<file path="src/rtl/uart_pkg.sv">
// Shared receive-FSM states and register map for uart_rx_port.
// The RxParity state exists only when UART_RX_PARITY_EN is defined.
package uart_pkg;

    typedef enum logic [2:0] {
        RxIdle,
        RxStart,
        RxData,
`ifdef UART_RX_PARITY_EN
        RxParity,
`endif
        RxStop
    } RxState;

    localparam logic [2:0] UART_RX_STATUS = 3'b000;
    localparam logic [2:0] UART_RX_DATA   = 3'b001;

    localparam int STAT_AVAIL  = 0;
    localparam int STAT_OVR    = 1;
    localparam int STAT_FERR   = 2;
    localparam int STAT_IRQ_EN = 3;
    localparam int STAT_PERR   = 4;

endpackage

</file>
<file path="src/rtl/uart_rx_fifo.sv">
// Receive FIFO for uart_rx_port: pointers carry one extra wrap bit so
// full and empty are distinguishable; a pop frees a slot for a same-cycle push.
module uart_rx_fifo #(
    parameter int WIDTH = 8,
    parameter int DEPTH = 4
) (
    input  logic             clock,
    input  logic             reset,
    input  logic             push,
    input  logic             pop,
    input  logic [WIDTH-1:0] wdata,
    output logic             full,
    output logic             empty,
    output logic [WIDTH-1:0] head
);
    localparam int AW = $clog2(DEPTH);

    logic [AW:0]      wr_ptr_q, wr_ptr_d;
    logic [AW:0]      rd_ptr_q, rd_ptr_d;
    logic [WIDTH-1:0] mem_q [DEPTH];
    logic             do_push, do_pop;

    assign empty   = (wr_ptr_q == rd_ptr_q);
    assign full    = (wr_ptr_q[AW] != rd_ptr_q[AW]) &&
                     (wr_ptr_q[AW-1:0] == rd_ptr_q[AW-1:0]);
    assign head    = mem_q[rd_ptr_q[AW-1:0]];
    assign do_pop  = pop && !empty;
    assign do_push = push && (!full || do_pop);

    always_comb begin
        wr_ptr_d = wr_ptr_q;
        rd_ptr_d = rd_ptr_q;
        if (do_push) wr_ptr_d = wr_ptr_q + 1'b1;
        if (do_pop)  rd_ptr_d = rd_ptr_q + 1'b1;
    end

    always_ff @(posedge clock) begin
        if (!reset) begin
            wr_ptr_q <= '0;
            rd_ptr_q <= '0;
        end else begin
            wr_ptr_q <= wr_ptr_d;
            rd_ptr_q <= rd_ptr_d;
        end
    end

    // NOTE: storage has no reset; the pointers alone define which entries are valid.
    always_ff @(posedge clock) begin
        if (do_push) mem_q[wr_ptr_q[AW-1:0]] <= wdata;
    end

endmodule

</file>
<file path="src/rtl/uart_rx_port.sv">
// Memory-mapped UART receiver (8N1, or 8E1 when UART_RX_PARITY_EN is defined)
// with a small receive FIFO, sticky error flags and a level interrupt.
module uart_rx_port
    import uart_pkg::*;
#(
    parameter int CLOCK_FREQ = 50_000_000,
    parameter int BAUD       = 115200,
    parameter int FIFO_DEPTH = 4
) (
    input  logic       clock,
    input  logic       reset,
    input  logic       cs,
    input  logic       wr,
    input  logic       rd_strobe,
    output logic       rd_busy,
    input  logic [2:0] addr,
    input  logic [7:0] in_data,
    output logic [7:0] out_data,
    input  logic       rx_in,
    output logic       irq
);
    localparam int DIVISOR = CLOCK_FREQ / BAUD;
    localparam int CNT_W   = $clog2(DIVISOR);
    localparam logic [CNT_W-1:0] HALF_LOAD = CNT_W'(DIVISOR / 2 - 1);
    localparam logic [CNT_W-1:0] FULL_LOAD = CNT_W'(DIVISOR - 1);

    RxState           state_q, state_d;
    logic [CNT_W-1:0] cnt_q, cnt_d;
    logic [2:0]       bit_idx_q, bit_idx_d;
    logic [7:0]       shift_q, shift_d;
    logic             sync1_q, sync2_q;
    logic             ovr_q, ovr_d, ferr_q, ferr_d, irq_en_q, irq_en_d, irq_q, irq_d;
    logic             rd_busy_q, rd_busy_d;
    logic [2:0]       rd_addr_q, rd_addr_d;
    logic [7:0]       out_data_q, out_data_d;
    logic             rxs, expired, rx_push, ferr_set, ovr_set, status_wr;
    logic             fifo_pop, fifo_full, fifo_empty;
    logic [7:0]       fifo_head, status;
`ifdef UART_RX_PARITY_EN
    logic             perr_q, perr_d, perr_set;
    logic             unused_in;
    assign unused_in = ^{in_data[7:5], in_data[0]};
`else
    logic             unused_in;
    assign unused_in = ^{in_data[7:4], in_data[0]};
`endif

    assign rxs     = sync2_q;
    assign expired = (cnt_q == '0);

    // NOTE: every always_comb output is given a default first so no latch is inferred.
    always_comb begin
        state_d   = state_q;
        cnt_d     = expired ? cnt_q : cnt_q - 1'b1;
        bit_idx_d = bit_idx_q;
        shift_d   = shift_q;
        rx_push   = 1'b0;
        ferr_set  = 1'b0;
`ifdef UART_RX_PARITY_EN
        perr_set  = 1'b0;
`endif
        case (state_q)
            RxIdle: if (!rxs) begin
                cnt_d   = HALF_LOAD;
                state_d = RxStart;
            end
            RxStart: if (expired) begin
                if (rxs) begin
                    state_d = RxIdle;
                end else begin
                    cnt_d     = FULL_LOAD;
                    bit_idx_d = '0;
                    state_d   = RxData;
                end
            end
            RxData: if (expired) begin
                shift_d   = {rxs, shift_q[7:1]};
                cnt_d     = FULL_LOAD;
                bit_idx_d = bit_idx_q + 3'd1;
`ifdef UART_RX_PARITY_EN
                if (bit_idx_q == 3'd7) state_d = RxParity;
`else
                if (bit_idx_q == 3'd7) state_d = RxStop;
`endif
            end
`ifdef UART_RX_PARITY_EN
            RxParity: if (expired) begin
                perr_set = (rxs != ^shift_q);
                cnt_d    = FULL_LOAD;
                state_d  = RxStop;
            end
`endif
            RxStop: if (expired) begin
                rx_push  = rxs;
                ferr_set = !rxs;
                state_d  = RxIdle;
            end
            default: state_d = RxIdle;
        endcase
    end

    // Register writes, then the read handshake; sticky sets override write-1-clear.
    always_comb begin
        status_wr = !cs && !wr && (addr == UART_RX_STATUS);
        ovr_set   = rx_push && fifo_full && !fifo_pop;
        ovr_d     = ovr_q;
        ferr_d    = ferr_q;
        irq_en_d  = irq_en_q;
`ifdef UART_RX_PARITY_EN
        perr_d    = perr_q;
`endif
        if (status_wr) begin
            if (in_data[STAT_OVR])  ovr_d  = 1'b0;
            if (in_data[STAT_FERR]) ferr_d = 1'b0;
`ifdef UART_RX_PARITY_EN
            if (in_data[STAT_PERR]) perr_d = 1'b0;
`endif
            irq_en_d = in_data[STAT_IRQ_EN];
        end
        if (ovr_set)  ovr_d  = 1'b1;
        if (ferr_set) ferr_d = 1'b1;
`ifdef UART_RX_PARITY_EN
        if (perr_set) perr_d = 1'b1;
`endif

        status              = 8'h00;
        status[STAT_AVAIL]  = !fifo_empty;
        status[STAT_OVR]    = ovr_q;
        status[STAT_FERR]   = ferr_q;
        status[STAT_IRQ_EN] = irq_en_q;
`ifdef UART_RX_PARITY_EN
        status[STAT_PERR]   = perr_q;
`endif

        rd_busy_d  = rd_busy_q;
        rd_addr_d  = rd_addr_q;
        out_data_d = out_data_q;
        fifo_pop   = 1'b0;
        if (rd_busy_q) begin
            rd_busy_d = 1'b0;
            if (rd_addr_q == UART_RX_STATUS) begin
                out_data_d = status;
            end else if (rd_addr_q == UART_RX_DATA && !fifo_empty) begin
                out_data_d = fifo_head;
                fifo_pop   = 1'b1;
            end else begin
                out_data_d = 8'h00;
            end
        end else if (!cs && rd_strobe) begin
            rd_busy_d = 1'b1;
            rd_addr_d = addr;
        end

        irq_d = irq_en_q && !fifo_empty;
    end

    // NOTE: state is updated only with <= so every flop samples pre-edge values.
    always_ff @(posedge clock) begin
        if (!reset) begin
            sync1_q    <= 1'b1;
            sync2_q    <= 1'b1;
            state_q    <= RxIdle;
            cnt_q      <= '0;
            bit_idx_q  <= '0;
            shift_q    <= '0;
            ovr_q      <= 1'b0;
            ferr_q     <= 1'b0;
            irq_en_q   <= 1'b0;
            irq_q      <= 1'b0;
            rd_busy_q  <= 1'b0;
            rd_addr_q  <= '0;
            out_data_q <= 8'h00;
        end else begin
            sync1_q    <= rx_in;
            sync2_q    <= sync1_q;
            state_q    <= state_d;
            cnt_q      <= cnt_d;
            bit_idx_q  <= bit_idx_d;
            shift_q    <= shift_d;
            ovr_q      <= ovr_d;
            ferr_q     <= ferr_d;
            irq_en_q   <= irq_en_d;
            irq_q      <= irq_d;
            rd_busy_q  <= rd_busy_d;
            rd_addr_q  <= rd_addr_d;
            out_data_q <= out_data_d;
        end
    end

`ifdef UART_RX_PARITY_EN
    always_ff @(posedge clock) begin
        if (!reset) perr_q <= 1'b0;
        else        perr_q <= perr_d;
    end
`endif

    uart_rx_fifo #(
        .WIDTH (8),
        .DEPTH (FIFO_DEPTH)
    ) u_fifo (
        .clock (clock),
        .reset (reset),
        .push  (rx_push),
        .pop   (fifo_pop),
        .wdata (shift_q),
        .full  (fifo_full),
        .empty (fifo_empty),
        .head  (fifo_head)
    );

    assign rd_busy  = rd_busy_q;
    assign out_data = out_data_q;
    assign irq      = irq_q;

endmodule

</file>
<file path="config.mk">
export PLATFORM = asap7
export DESIGN_NAME = uart_rx_port
export DESIGN_NICKNAME = d
export VERILOG_FILES = /design/src/rtl/uart_pkg.sv /design/src/rtl/uart_rx_fifo.sv /design/src/rtl/uart_rx_port.sv
export SDC_FILE = /design/constraint.sdc
export NUM_CORES = 1
export LEC_CHECK = 0
export BUFFER_PORTS_ARGS = -buffer_cell BUFx2_ASAP7_75t_R
export CORE_ASPECT_RATIO = 0.9
export CORE_MARGIN = 0.75
export CORE_UTILIZATION = 50
export CORNER = TC
export CTS_CLUSTER_SIZE = 20
export DETAILED_ROUTE_END_ITERATION = 8
export GPL_TIMING_DRIVEN = 0
export PLACE_DENSITY = 0.77
export SYNTH_ARGS = -nofsm -noshare
export SYNTH_HDL_FRONTEND = slang
export SYNTH_SLANG_ARGS = --single-unit
</file>
<file path="constraint.sdc">
# times in ps, capacitances in fF
create_clock -name clock -period 410 [get_ports clock]
set_clock_uncertainty 10 [all_clocks]
set_input_delay 41 -clock clock [delete_from_list [all_inputs] [get_ports clock]]
set_output_delay 41 -clock clock [all_outputs]
set_load 1 [all_outputs]
</file>
# After elaboration in Yosys (flattened, before gate mapping)
# Memory sizes are Yosys's and may differ from the RTL's. A register that Yosys moved wholly into a read port is not among the register bits.
# Index checks and enable logic that the tools add are counted.
word_totals:
  regBits: 47
  latchBits: 0
  mem_bits_rw: 32
  mem_bits_ro: 0
  input_bits: 17
  output_inout_bits: 10
  mem_count: 1
memory_table:
  columns: ["memory", "words", "word_bits", "rd", "rd_clocked_by_memory_dff", "wr", "line_no", "source"]
  rows:
  - ["u_fifo.mem_q", 4, 8, 1, 1, 1, "uart_rx_fifo.sv:20", "logic [WIDTH-1:0] mem_q [DEPTH];"]
op_classes:
  addsub: 4
  n_mul: 0
  div_mod_pow: 0
  n_lt_le_gt_ge: 0
  n_eq_ne: 14
  shifts: 0
  n_mux: 37
  bitwise: 2
  n_reduce_logical: 33
ops:
  columns: ["operator", "count"]
  rows:
  - ["$mux W9", 5]
  - ["$pmux W9 S3", 1]
  - ["$mux W3", 8]
  - ["$mux W1", 16]
  - ["$mux W8", 2]
  - ["$ne A2 B2 Y1 const B", 6]
  - ["$pmux W3 S4", 1]
  - ["$logic_and A1 B1 Y1", 10]
  - ["$reduce_bool A2 Y1", 5]
  - ["$add A3 B1 Y3 const B", 3]
  - ["$logic_not A3 Y1", 3]
  - ["$logic_not A9 Y1", 1]
  - ["$sub A9 B1 Y9 const B", 1]
  - ["$reduce_and A2 Y1", 4]
  - ["$eq A3 B1 Y1 const B", 2]
  - ["$eq A3 B2 Y1 const B", 2]
  - ["$logic_not A1 Y1", 6]
  - ["$mux W2", 3]
  - ["$pmux W3 S2", 1]
  - ["$reduce_and A5 Y1", 1]
  - ["$reduce_and A4 Y1", 1]
  - ["$eq A3 B3 Y1", 1]
  - ["$eq A3 B3 Y1 const B", 1]
  - ["$eq A2 B2 Y1", 1]
  - ["4 further kinds", 5]

# Logic depth before layout (Yosys ltp)
# Gate-level depths: netlist (run 1).
depth:
  ltp_word: 11
  mapped_depth: 8

# Modules after synthesis
# From an unflattened synthesis (run 1), not the netlist that was laid out.
unflattened:
  cells_unflattened: 432
  area_unflattened_um2: 54.427
modules_own_cells:
  columns: ["mod", "n_inst", "cells_per_inst", "area_per_inst_um2", "seq_area_each_um2"]
  rows:
  - ["uart_rx_fifo", 1, 232, 28.183, 11.664]
  - ["uart_rx_port", 1, 200, 26.244, 11.664]

# Worst setup path after synthesis (run 1)
# Ideal clock, no wire load.
synth_path:
  path_type: "reg-to-reg"
  start: "register cnt_q[0]"
  end: "register u_fifo.wr_ptr_q[2]"
  setup_ps: 20.2
  t_arrival_ps: 255.2
  required_time_ps: 379.8
  setup_slack_ps: 124.6
  path_stages_with_launch: 8
  period_less_slack_ps: 285.4
  cell_sequence: "DFFHQNx1 AND4x1 BUFx6f AND5x2 OAI21x1 BUFx6f OAI21x1 AND3x2"
synth_via:
  elab_chain_cells: 4
synth_rtl:
  columns: ["element", "line_no", "source"]
  rows:
  - ["from (decl)", "uart_rx_port.sv:28", "logic [CNT_W-1:0] cnt_q, cnt_d;"]
  - ["from (signal assigned)", "uart_rx_port.sv:177", "cnt_q <= cnt_d;"]
  - ["$logic_not A9 Y1", "uart_rx_port.sv:49", "assign expired = (cnt_q == '0);"]
  - ["$mux W1", "uart_rx_port.sv:93", "RxStop: if (expired) begin"]
  - ["$mux W1", "uart_rx_port.sv:62", "case (state_q)"]
  - ["$logic_and A1 B1 Y1", "uart_rx_fifo.sv:28", "assign do_push = push && (!full || do_pop);"]
  - ["to (signal assigned)", "uart_rx_fifo.sv:42", "wr_ptr_q <= wr_ptr_d;"]
  - ["to (decl)", "uart_rx_fifo.sv:18", "logic [AW:0] wr_ptr_q, wr_ptr_d;"]
# Every way passes these cells.
# A chain may end at the register's enable or synchronous reset.

# Worst setup path in the final report (run 1)
layout_path:
  start: "register cnt_q[0]"
  end: "memory u_fifo.mem_q[0][6]"
layout_via:
  elab_chain_cells: 6
layout_rtl:
  columns: ["element", "line_no", "source"]
  rows:
  - ["$logic_not A9 Y1", "uart_rx_port.sv:49", null]
  - ["$mux W1", "uart_rx_port.sv:93", null]
  - ["$mux W1", "uart_rx_port.sv:62", null]
  - ["$logic_and A1 B1 Y1", "uart_rx_fifo.sv:28", null]
  - ["$mux W1", "uart_rx_fifo.sv:49", "if (do_push) mem_q[wr_ptr_q[AW-1:0]] <= wdata;"]
  - ["$mux W1 (not written as such)", "uart_rx_fifo.sv:49", null]
  - ["to (decl)", "uart_rx_fifo.sv:20", null]
# Every way passes these cells.

==> results of run 1 <==
sequential cells by signal (all words and copies together) (netlist names), named ones only:
| register | cells |
|---|---|
| cnt_q | 9 |
| rd_addr_q | 3 |
| ovr_q | 1 |
| irq | 1 |
| ferr_q | 1 |
| rxs | 1 |
| u_fifo.rd_ptr_q | 3 |
| irq_en_q | 1 |
| u_fifo.wr_ptr_q | 3 |
| u_fifo.mem_q | 32 |
| sync1_q | 1 |
| shift_q | 8 |
| rd_busy | 1 |
| state_q | 2 |
| bit_idx_q | 3 |
| out_data | 8 |
kinds of logic (layout without fill, tap and decap cells):
kind of cell    after synthesis  count (layout)  synth area share
buf+inv                      83             125            0.0913
compound gates              123             123             0.248
simple gates                129             129             0.215
flops                        80              80             0.422
xor+xnor                      8               8            0.0232
power groups by stage:
stage	logic (W)	clock network [W]	registers, W
detailed placement	0.0000983	0	0.000268
global route	0.000105	0.000172	0.000259
global placement	0.0000974	0	0.000268
CTS	0.0000998	0.000165	0.000258
floorplan	0.0000880	0	0.000266
finish	0.000101	0.000164	0.000258
layout make-up:
type	instances	share of cell area
Sequential cell	80	0.381
Clock inverter	3	0.00405
Multi-Input combinational cell	260	0.439
Timing Repair Buffer	27	0.0321
Tap cell	72	0.0343
Clock buffer	12	0.0274
Inverter	60	0.0429
Buffer	23	0.0395
layout by cell type (no fill, tap or decap), types with 9 or more instances in the layout:
cell type / Yosys / routed
AND3x1: 10 / 10
BUFx2: 12 / 39
DFFHQNx1: 80 / 80
NAND2x1: 62 / 62
OA21x2: 48 / 48
OR3x1: 14 / 14
AND2x2: 14 / 14
AO21x1: 11 / 11
OA211x2: 41 / 41
INVx1: 60 / 60
NOR2x1: 9 / 9
BUFx4: 0 / 9
per-stage QoR:
step                total power, W  area (sq um)
floorplan                 0.000354          55.2
global placement          0.000365          58.9
detailed placement        0.000366          58.9
CTS                       0.000523          61.2
global route              0.000536          61.2
finish                    0.000522          61.2
critical path, delay by kind of cell, from the launching register on:
family,cells,cell delay (ps)
and+or+nand+nor,3,91
DFF,1,76
AOI/OAI and AO/OA,2,60
buffers and inverters,2,60
worst min-delay path by stage:
stage	from	slack, ps	to	depth (start not counted)
floorplan	sync1_q	36	rxs	1
global placement	sync1_q	37	rxs	1
detailed placement	sync1_q	38	rxs	1
CTS	rx_in	1	sync1_q	3
global route	rx_in	1	sync1_q	3
finish	rx_in	3	sync1_q	3
metal layers:
| layer | track usage | wire length [microns] |
|---|---|---|
| M7 | 0 | 0 |
| M6 | 0 | 0 |
| M5 | 0.0231 | 19 |
| M4 | 0.0234 | 79 |
| M3 | 0.166 | 481 |
| M2 | 0.203 | 402 |
timing repair:
action / in CTS / in global routing
setup endpoints to repair: 0 / 0
endpoints found under the hold margin: 6 / 0
hold buffers: 6 / 0
==> metrics.md, run 1 <==
| Metric | Value |
|---|---|
| Root buffer selected by CTS | `BUFx4` |
| Crit end category | `flop` |
| Crit path to | `u_fifo.mem_q[0][6]` |
| Part of the power in registers | `0.494` |
| Unrepaired setup endpoints after global routing | `false` |
| Clock network latency to the later pin of the worst-skew pair | `66 ps` |
| Synth Instances | `423` |
| DRT Pass-1 Iters | `4` |
| Leakage | `63.0 nW` |
| Cell variety after synth | `33` |
| Top-area cell type share of the netlist area | `0.422` |
| Power per Cell Area | `8530 nW/um^2` |
| Fin util | `0.569` |
| Flops & latches, synth | `80` |
| Sw frac | `0.274` |
| Minimum clock period | `313 ps` |
| Setup CP Type | `reg -> reg` |
| Combinational cell fraction of total power | `0.193` |
| Setup crit start kind | `flop` |
| Via count | `3,725` |
| Rows | `36` |
| Number of global-route vias before repair | `3,425` |
| Die ar. | `144 sq um` |
| CTS H-Tree Depth | `3` |
| CP Max Fanout | `10` |
| HP Class | `in -> reg` |
| Total GRT Usage | `0.0852` |
| Final setup vio count | `0` |
| Die X | `12.6 microns` |
| Worst Slack Setup Final | `97.1 ps` |
| Int Power | `0.000379 W` |
| Height of the die | `11.5 microns` |
| First-pass GRT wire length | `1600 microns` |
| Register area share after synthesis | `0.422` |
| Fraction of registers with async set/reset | `0` |
| Slowest CP cell | `DFFHQNx1` |
| Critical Path Start | `cnt_q[0]` |
| Setup bufs post-CTS | `0` |
| CTS Buffer Depth | `2` |
| Top cells by area, synth | `DFFHQNx1 (42%), NAND2x1 (9.8%), OA21x2 (8.9%)` |
| Post-DRT Antenna Nets | `0` |
| Final wirelength | `983 microns` |
| Dpl cells | `516` |
| Max-slew violation count | `0` |
| Critical Path AT | `357 ps` |
| Worst EP required | `454 ps` |
| Number of I/O pins | `27` |
| Clock slew at reported path FFs | `26 ps` |
| Post-synth top cells | `DFFHQNx1 (80), NAND2x1 (62), INVx1 (60)` |
| Capturing point of the worst reg2reg path | `u_fifo.mem_q[0][6]` |
| Syn Area/Cell | `0.131 sq um` |
| CP most frequent cell | `BUFx6f` |
| Most used DFF post-synth | `DFFHQNx1` |
| Setup_tns | `0 ps` |
| Critical path's largest stage delay | `76 ps` |
| Post-CTS Resized | `0` |
| Area Overhead vs Synth | `10.8%` |
| Pre-CTS setup slack | `103 ps` |
| Via density per instance | `6.94` |
| Finished Layout Cells | `537` |
| Worst Max-Slew Pin Slew | `93.3 ps` |
| # port buffers | `21` |
| N_diodes | `0` |
| Most frequent cell after synthesis | `DFFHQNx1` |
| Drt drc | `0` |
| Switch Pwr | `0.000143 W` |
| Largest net degree at the start of global routing | `14` |
| Clock Power Share | `0.313` |
| Final Cycle Share | `0.763` |
| Worst R2R Path Depth | `7` |
| Core area | `108 sq um` |
| Sequential Area | `23.3 sq um` |
| Fin Hold WS | `2.91 ps` |
| WL/cell | `1.83 microns` |
| Largest area contributor in the netlist | `DFFHQNx1` |
| Total gr overflow | `0` |
| Slew headroom | `0.709` |
| Yosys warns | `1` |
| Max IR drop VDD | `0.00597 V` |
| Area of the multi-input gates | `26.9 sq um` |
| Mapped cell area | `55.2 sq um` |
| Share of cells above drive strength 1 | `0.402` |
| Max-cap viol count | `0` |
| HPWL Detailed | `703 microns` |
| Clock sink total | `80` |
| Worst-path cell chain | `AND4x1 -> BUFx6f -> AND4x2 -> OAI21x1 -> BUFx6f -> NAND2x1 -> OA21x2` |
| Mapped Nets | `440` |
| R2R Path Start | `cnt_q[0]` |
| Initial Util | `0.513` |
| Peak Freq | `3.20 GHz` |
| Number of buffers created by CTS | `9` |
| CTS tree | `built` |
| Fillers | `509` |
| Nets | `478` |
| Iter 0 DRT Violations | `118` |
| Fin. Hold Viols | `0` |
| Gpl congestion | `0.550` |
| Status | `finished, final reports clean` |
| Reg2reg setup slack | `97 ps` |
Power figures use the tool's default switching activity.
==> run 2, diff against run 1 <==
- ABC_AREA: default -> 1
- PLACE_DENSITY: 0.77 -> 0.76
- clock period: 410 -> 310 ps (I/O delays scaled with it)
==> run 2 against run 1 <==
Net effect:
- first-iteration DRC count shrank 24%
- sequential share of layout area shrank 6.7 points
- clock-buffer cell count grew 4
- die area grew 16%
- flip-flop and latch count is the same
- power grew 62%
- synthesized area grew 18%
- maximum frequency grew 3.0%
- sequential power grew 34%
- non-clock buffer count grew 20
==> metrics.md, run 2 <==
| Metric | Value |
|---|---|
| Flops & latches, synth | `80 (unchanged)` |
| Final wirelength | `1070 microns (+9.3%)` |
| Yosys warns | `1 (unchanged)` |
| Max-cap viol count | `0 (unchanged)` |
| Drt drc | `0 (unchanged)` |
| Nets | `575 (+20%)` |
| Finished Layout Cells | `641 (+19%)` |
| CP most frequent cell | `NAND2x2` |
| Number of I/O pins | `27 (unchanged)` |
| CTS H-Tree Depth | `3 (unchanged)` |
| Slew headroom | `0.672 (-0.0365)` |
| CP Max Fanout | `10 (unchanged)` |
| WL/cell | `1.68 microns (-8.5%)` |
| Pre-CTS setup slack | `-18.2 ps (-121 ps)` |
| Die ar. | `168 sq um (+16%)` |
| Final setup vio count | `0 (unchanged)` |
| # port buffers | `21 (unchanged)` |
| Commonest non-fill, non-tap cells in the layout | `INVx1 (88), DFFHQNx1 (79), AO21x1 (50)` |
| Most frequent cell after synthesis | `INVx1` |
| Worst R2R Path Depth | `10 (+3)` |
| Max-slew violation count | `0 (unchanged)` |
| Rows | `39 (+8.3%)` |
| Iter 0 DRT Violations | `90 (-24%)` |
| Crit end category | `flop` |
| Levels on crit path | `10 (+3)` |
| Height of the die | `12.4 microns (+7.7%)` |
| Top cells by area, synth | `DFFHQNx1 (36%), NAND3x1 (11%), OAI21x1 (7.3%)` |
| Unrepaired setup endpoints after global routing | `true` |
| Number of global-route vias before repair | `4,003 (+17%)` |
| Via count | `4,167 (+12%)` |
| Share of cells above drive strength 1 | `0.277 (-0.125)` |
| Worst-path cell chain | `NAND2x1 -> NOR2x2 -> NAND2x2 -> NOR2x2 -> NAND2x2 -> INVx2 -> NAND2x2 -> BUFx6f -> OAI21x1 -> NAND2x2` |
| R2R Path Start | `cnt_q[4]` |
| Total gr overflow | `0 (unchanged)` |
| Mapped Nets | `516 (+17%)` |
| Leakage | `71.2 nW (+13%)` |
| Fraction of registers with async set/reset | `0 (unchanged)` |
| Via density per instance | `6.50 (-6.3%)` |
| Die X | `13.6 microns (+7.8%)` |
| Area of the multi-input gates | `35.8 sq um (+33%)` |
| Worst Max-Slew Pin Slew | `105 ps (+11.7 ps)` |
| HP Class | `in -> reg` |
| Fin util | `0.587 (+0.0174)` |
| Fillers | `641 (+26%)` |
| Largest area contributor in the netlist | `DFFHQNx1` |
| Peak Freq | `3.29 GHz (+3.0%)` |
| Buf/Inv on CP | `2 (unchanged)` |
| Dpl cells | `598 (+16%)` |
| Minimum clock period | `304 ps (-9.22 ps)` |
| Root buffer selected by CTS | `BUFx4` |
| Capturing point of the worst reg2reg path | `u_fifo.mem_q[0][2]` |
| Post-DRT Antenna Nets | `0 (unchanged)` |
| CTS tree | `built` |
| N_diodes | `0 (unchanged)` |
| Crit path to | `u_fifo.mem_q[0][2]` |
| Clock sink total | `80 (unchanged)` |
| Largest net degree at the start of global routing | `14 (unchanged)` |
| Critical Path Start | `cnt_q[4]` |
| Worst Slack Setup Final | `6.31 ps (-90.8 ps)` |
| Slowest CP cell | `DFFHQNx1` |
| Gpl congestion | `0.534 (-2.9%)` |
| Register area share after synthesis | `0.356 (-0.0658)` |
| Synth Instances | `499 (+18%)` |
| Power per Cell Area | `11,400 nW/um^2 (+33%)` |
| Mapped cell area | `65.5 sq um (+18%)` |
| Top delay family on crit path | `simple AND/OR/NAND/NOR gates` |
| Critical path's largest stage delay | `62 ps (-14 ps)` |
| Setup crit start kind | `flop` |
| Clock network latency to the later pin of the worst-skew pair | `64 ps (-2 ps)` |
| HPWL Detailed | `806 microns (+15%)` |
| Number of buffers created by CTS | `9 (unchanged)` |
| Reg2reg setup slack | `6 ps (-91 ps)` |
| Final Cycle Share | `0.980 (+0.216)` |
| Clock slew at reported path FFs | `24 ps (-2 ps)` |
| Core area | `127 sq um (+18%)` |
| Most common cell after layout, fill and taps aside | `INVx1` |
| Worst EP required | `351 ps (-103 ps)` |
| Post-synth top cells | `INVx1 (89), DFFHQNx1 (80), AO21x1 (50)` |
| Syn Area/Cell | `0.131 sq um (+0.43%)` |
| Most used DFF post-synth | `DFFHQNx1` |
| Sequential Area | `23.3 sq um (about the same)` |
| CTS Buffer Depth | `2 (unchanged)` |
| Max FFs per register | `32 (unchanged)` |
| First-pass GRT wire length | `1830 microns (+15%)` |
| Status | `finished, final reports clean` |
| Initial Util | `0.516 (+0.00274)` |
| Area Overhead vs Synth | `13.6%` |
| Total GRT Usage | `0.0853 (+0.000102)` |
| Max IR drop VDD | `0.00516 V (-14%)` |
| Cell variety after synth | `27 (-18%)` |
| Setup CP Type | `reg -> reg` |
| DRT Pass-1 Iters | `4 (unchanged)` |
| Top-area cell type share of the netlist area | `0.356 (-0.0658)` |
| Critical Path AT | `345 ps (-12 ps)` |
| Fin. Hold Viols | `0 (unchanged)` |
## run 2: changes by cell type after synthesis, sizes merged, moves of 4 or more
cell,delta
OR3,-11
AOI21,+26
NOR2,+10
AO32,-8
OR4,-4
OAI21,+37
NAND2,+6
NAND3,+42
AND4,-7
OA21,-36
OA211,-40
INV,+29
AO21,+39
## run 2: layout make-up
cell class | count | share of cell area
inverter | 89 | 0.0525
sequential | 80 | 0.314
buffer | 22 | 0.0345
tap | 78 | 0.0306
clock buffer | 16 | 0.0380
multi-input combinational | 308 | 0.481
timing repair buffer | 48 | 0.0498
## run 2: per-stage QoR
stage | power, W | hold slack [ps] | area (sq um) | setup TNS (ps)
floorplan | 0.000507 | 31.7 | 65.5 | 0
global placement | 0.000522 | 36.6 | 69.3 | -433
detailed placement | 0.000525 | 36.7 | 69.3 | -534
CTS | 0.000830 | 0.950 | 73.9 | 0
global route | 0.000868 | 0.850 | 74.4 | -66.9
finish | 0.000846 | 4.82 | 74.4 | 0
## run 2: layer usage
metal / routed length, microns / GRT usage / part of all wire
M2: 436 / 0.195 / 0.41
M3: 555 / 0.178 / 0.52
M4: 62 / 0.0223 / 0.058
M5: 19 / 0.0183 / 0.018
M6: 0 / 0 / 0
M7: 0 / 0 / 0
## run 2: cell families (layout without fill, tap and decap cells)
kind of cell	count (synthesis)	count (layout)	share of synthesized area
AO/OA/AOI/OAI	144	144	0.238
XOR/XNOR	6	6	0.0151
buffers and inverters	111	175	0.0982
AND/OR/NAND/NOR	158	158	0.292
flip-flops	80	80	0.356
## run 2: timing repair
action	in CTS	in global routing
pin swaps	5	6
setup endpoints to repair	34	42
setup buffers	9	5
gates resized for setup	2	2
hold buffers	13	0
endpoints found under the hold margin	10	0
## run 2: worst min-delay path: stages
cell and delay (ps):
BUFx2 14, BUFx2 17, AOI21x1 9, OA21x2 23
## run 2: how the worst min path moves through the flow
stage | start | cells after the start | endpoint
after global placement | sync1_q | 1 | rxs
final | in_data[2] | 4 | ferr_q
after detailed placement | sync1_q | 1 | rxs
after global routing | in_data[2] | 4 | ferr_q
after CTS | in_data[2] | 4 | ferr_q
after floorplan | rx_in | 1 | sync1_q
## run 2: power breakdown
group          total [W]  internal, W  switching (W)
sequential      0.000347     0.000332      0.0000147
clock           0.000292     0.000184       0.000108
combinational   0.000207    0.0000924       0.000115
total           0.000846     0.000608       0.000238
==> run 3, diff against run 2 <==
- CTS_BUF_LIST: default -> BUFx16f_ASAP7_75t_R
==> run 3 against run 2 <==
Net effect:
- clock power grew 36%
- power grew 13%
- worst setup slack lost 6.1 ps
- clock-buffer cell count shrank 4
- combinational power is essentially flat
- die area is the same
- first-iteration DRC count shrank 17%
- largest power group is now clock
- critical path depth is the same
- maximum frequency shrank 2.0%
- routed wire length grew 1.5%
- flip-flop and latch count is the same
==> metrics.md, run 3 (synthesized netlist as in run 2, its figures left out) <==
| Metric | Value |
|---|---|
| Hold Crit Depth | `3 (-1)` |
| CTS Buffer Depth | `2 (unchanged)` |
| CTS H-Tree Depth | `3 (unchanged)` |
| Leakage | `75.3 nW (+5.7%)` |
| Max-cap viol count | `0 (unchanged)` |
| WL/cell | `1.71 microns (+1.8%)` |
| Slowest CP cell | `DFFHQNx1` |
| Worst Max-Slew Pin Slew | `105 ps (+0.215 ps)` |
| Hold Path End | `ovr_q` |
| M2 wire length | `439 microns (+0.69%)` |
| Fin. Hold Viols | `0 (unchanged)` |
| Number of buffers created by CTS | `9 (unchanged)` |
| Setup crit start kind | `flop` |
| Clock Power Share | `0.415 (+0.069)` |
| Area Overhead vs Synth | `15.8%` |
| Max-slew violation count | `0 (unchanged)` |
| Worst R2R Path Depth | `10 (unchanged)` |
| Minimum clock period | `310 ps (+6.06 ps)` |
| Status | `finished, final reports clean` |
| CP most frequent cell | `NAND2x2` |
| Final Cycle Share | `0.999 (+0.0196)` |
| R2R Path Start | `cnt_q[6]` |
| Int Power | `0.000698 W (+15%)` |
| Commonest non-fill, non-tap cells in the layout | `INVx1 (89), DFFHQNx1 (80), AO21x1 (50)` |
| N_diodes | `0 (unchanged)` |
| Top delay family on crit path | `simple AND/OR/NAND/NOR gates` |
| Setup_tns | `0 ps (unchanged)` |
| Area of the multi-input gates | `35.8 sq um (unchanged)` |
| Share of cells above drive strength 1 | `0.271 (-0.00614)` |
| Power per Cell Area | `12,600 nW/um^2 (+11%)` |
| Sequential Area | `23.3 sq um (about the same)` |
| Clock sink total | `80 (unchanged)` |
| Drt drc | `0 (unchanged)` |
| Final setup vio count | `0 (unchanged)` |
| Crit end category | `flop` |
| Initial Util | `0.516 (unchanged)` |
| Core area | `127 sq um (unchanged)` |
| Final wirelength | `1090 microns (+1.5%)` |
| Sw frac | `0.271 (-0.00986)` |
| Setup CP Type | `reg -> reg` |
| Placed Area | `69.3 sq um (unchanged)` |
| Max IR drop VDD | `0.00528 V (+2.4%)` |
| Hold Path Origin | `in_data[1]` |
| Routed wl M3 | `559 microns (+0.72%)` |
| Unrepaired setup endpoints after global routing | `true` |
| Number of I/O pins | `27 (unchanged)` |
| Total GRT Usage | `0.0852 (about the same)` |
| Most common cell after layout, fill and taps aside | `INVx1` |
| # port buffers | `21 (unchanged)` |
| Gpl congestion | `0.534 (unchanged)` |
| Nets | `573 (-0.35%)` |
| Worst EP required | `333 ps (-18 ps)` |
| First-pass GRT wire length | `1820 microns (-0.49%)` |
| Iter 0 DRT Violations | `75 (-17%)` |
| Fillers | `620 (-3.3%)` |
| DRT Pass-1 Iters | `2 (-2)` |
| CTS tree | `built` |
| Layout Cell Area excl Fill | `75.8 sq um (+1.9%)` |
| Rows | `39 (unchanged)` |
| Clock slew at reported path FFs | `11 ps (-13 ps)` |
| Max FFs per register | `32 (unchanged)` |
| Switch Pwr | `0.000260 W (+9.2%)` |
| Capturing point of the worst reg2reg path | `u_fifo.mem_q[3][3]` |
| Slew headroom | `0.671 (-0.000673)` |
| WL M4 | `71 microns (+15%)` |
| HP Class | `in -> reg` |
| Total gr overflow | `0 (unchanged)` |
| HPWL Detailed | `806 microns (unchanged)` |
| Buf/Inv on CP | `2 (unchanged)` |
| Reg2reg setup slack | `0.3 ps (-6 ps)` |
| Die X | `13.6 microns (unchanged)` |
| Peak Freq | `3.23 GHz (-2.0%)` |
| Worst-path cell chain | `NAND2x1 -> NOR2x2 -> NAND2x2 -> NOR2x2 -> NAND2x2 -> INVx2 -> NAND2x2 -> BUFx6f -> OAI21x1 -> NAND2x2` |
| Die ar. | `168 sq um (unchanged)` |
| Part of the power in registers | `0.369 (-0.041)` |
| Height of the die | `12.4 microns (unchanged)` |
| Root buffer selected by CTS | `BUFx16f` |
| Critical path's largest stage delay | `64 ps (about the same)` |
| Number of global-route vias before repair | `3,951 (-1.3%)` |
| Largest net degree at the start of global routing | `14 (unchanged)` |
| Critical Path AT | `333 ps (-12 ps)` |
| Clock network latency to the later pin of the worst-skew pair | `48 ps (-16 ps)` |
| Post-DRT Antenna Nets | `0 (unchanged)` |
| Via count | `4,161 (-0.14%)` |
| CP Max Fanout | `8 (-2)` |
| DR top layer | `M5` |
| Via density per instance | `6.51 (+0.17%)` |
| Combinational cell fraction of total power | `0.216 (-0.029)` |
## run 3: cell count changes in the layout (fill, tap and decap cells not counted), sizes merged
cell,change
BUF,-6
INV,+4
## run 3: per-stage QoR
stage                     worst slack (ps)   util  hold slack [ps]  total power [W]  cells
final                                0.250  0.598             1.81         0.000958    639
after global routing                 -9.64  0.598            0.676         0.000981    639
after CTS                             1.27  0.587             1.53         0.000936    626
after detailed placement             -18.2  0.546             36.7         0.000525    598
after global placement               -15.0  0.546             36.6         0.000522    598
after floorplan                       4.49      -             31.7         0.000507    499
## run 3: power by group through the flow
stage	combinational, W	sequential (W)	clock, W
CTS	0.000181	0.000354	0.000401
floorplan	0.000147	0.000360	0
global placement	0.000161	0.000361	0
detailed placement	0.000164	0.000362	0
global route	0.000216	0.000354	0.000410
finish	0.000207	0.000353	0.000398
## run 3: worst max path at each step
| stage | start | endpoint | slack (ps) | cells after the start |
|---|---|---|---|---|
| 2_1_floorplan | u_fifo.rd_ptr_q[0] | u_fifo.mem_q[1][1] | 4 | 8 |
| 3_3_place_gp | cnt_q[0] | u_fifo.mem_q[2][4] | -15 | 10 |
| 3_5_place_dp | cnt_q[0] | u_fifo.mem_q[1][4] | -18 | 10 |
| 4_1_cts | cnt_q[5] | u_fifo.mem_q[1][4] | 1 | 10 |
| 5_1_grt | cnt_q[6] | u_fifo.mem_q[3][4] | -10 | 10 |
| 6_report | cnt_q[6] | u_fifo.mem_q[3][3] | 0.3 | 10 |
## run 3: repair_timing
| item | CTS | global route |
|---|---|---|
| pin swaps | 6 | 7 |
| setup buffers | 10 | 10 |
| hold endpoints to repair | 2 | 0 |
| gates cloned | 0 | 3 |
| endpoints found under the setup margin | 33 | 40 |
| resized for setup | 1 | 10 |
| hold buffers | 2 | 0 |
## run 3: worst reg2reg max path: cells and delay by family, from the launching register on
| family | cells | stage delay, ps |
|---|---|---|
| flip-flops | 1 | 64 |
| AO/OA/AOI/OAI | 1 | 17 |
| buffers and inverters | 2 | 47 |
| AND/OR/NAND/NOR | 7 | 157 |
## run 3: layout make-up
class / instances / area share
Buffer: 22 / 0.0335
Tap cell: 78 / 0.0300
Timing Repair Buffer: 46 / 0.0521
Sequential cell: 80 / 0.308
Inverter: 89 / 0.0515
Clock buffer: 12 / 0.0508
Clock inverter: 4 / 0.00288
Multi-Input combinational cell: 308 / 0.472
## run 3: layer usage
layer  global-route usage  vias up
M1                      -     1714
M2                  0.195     2278
M3                  0.177      146
M4                 0.0208       23
M5                 0.0203        0
M6                      0        0
M7                      0        -
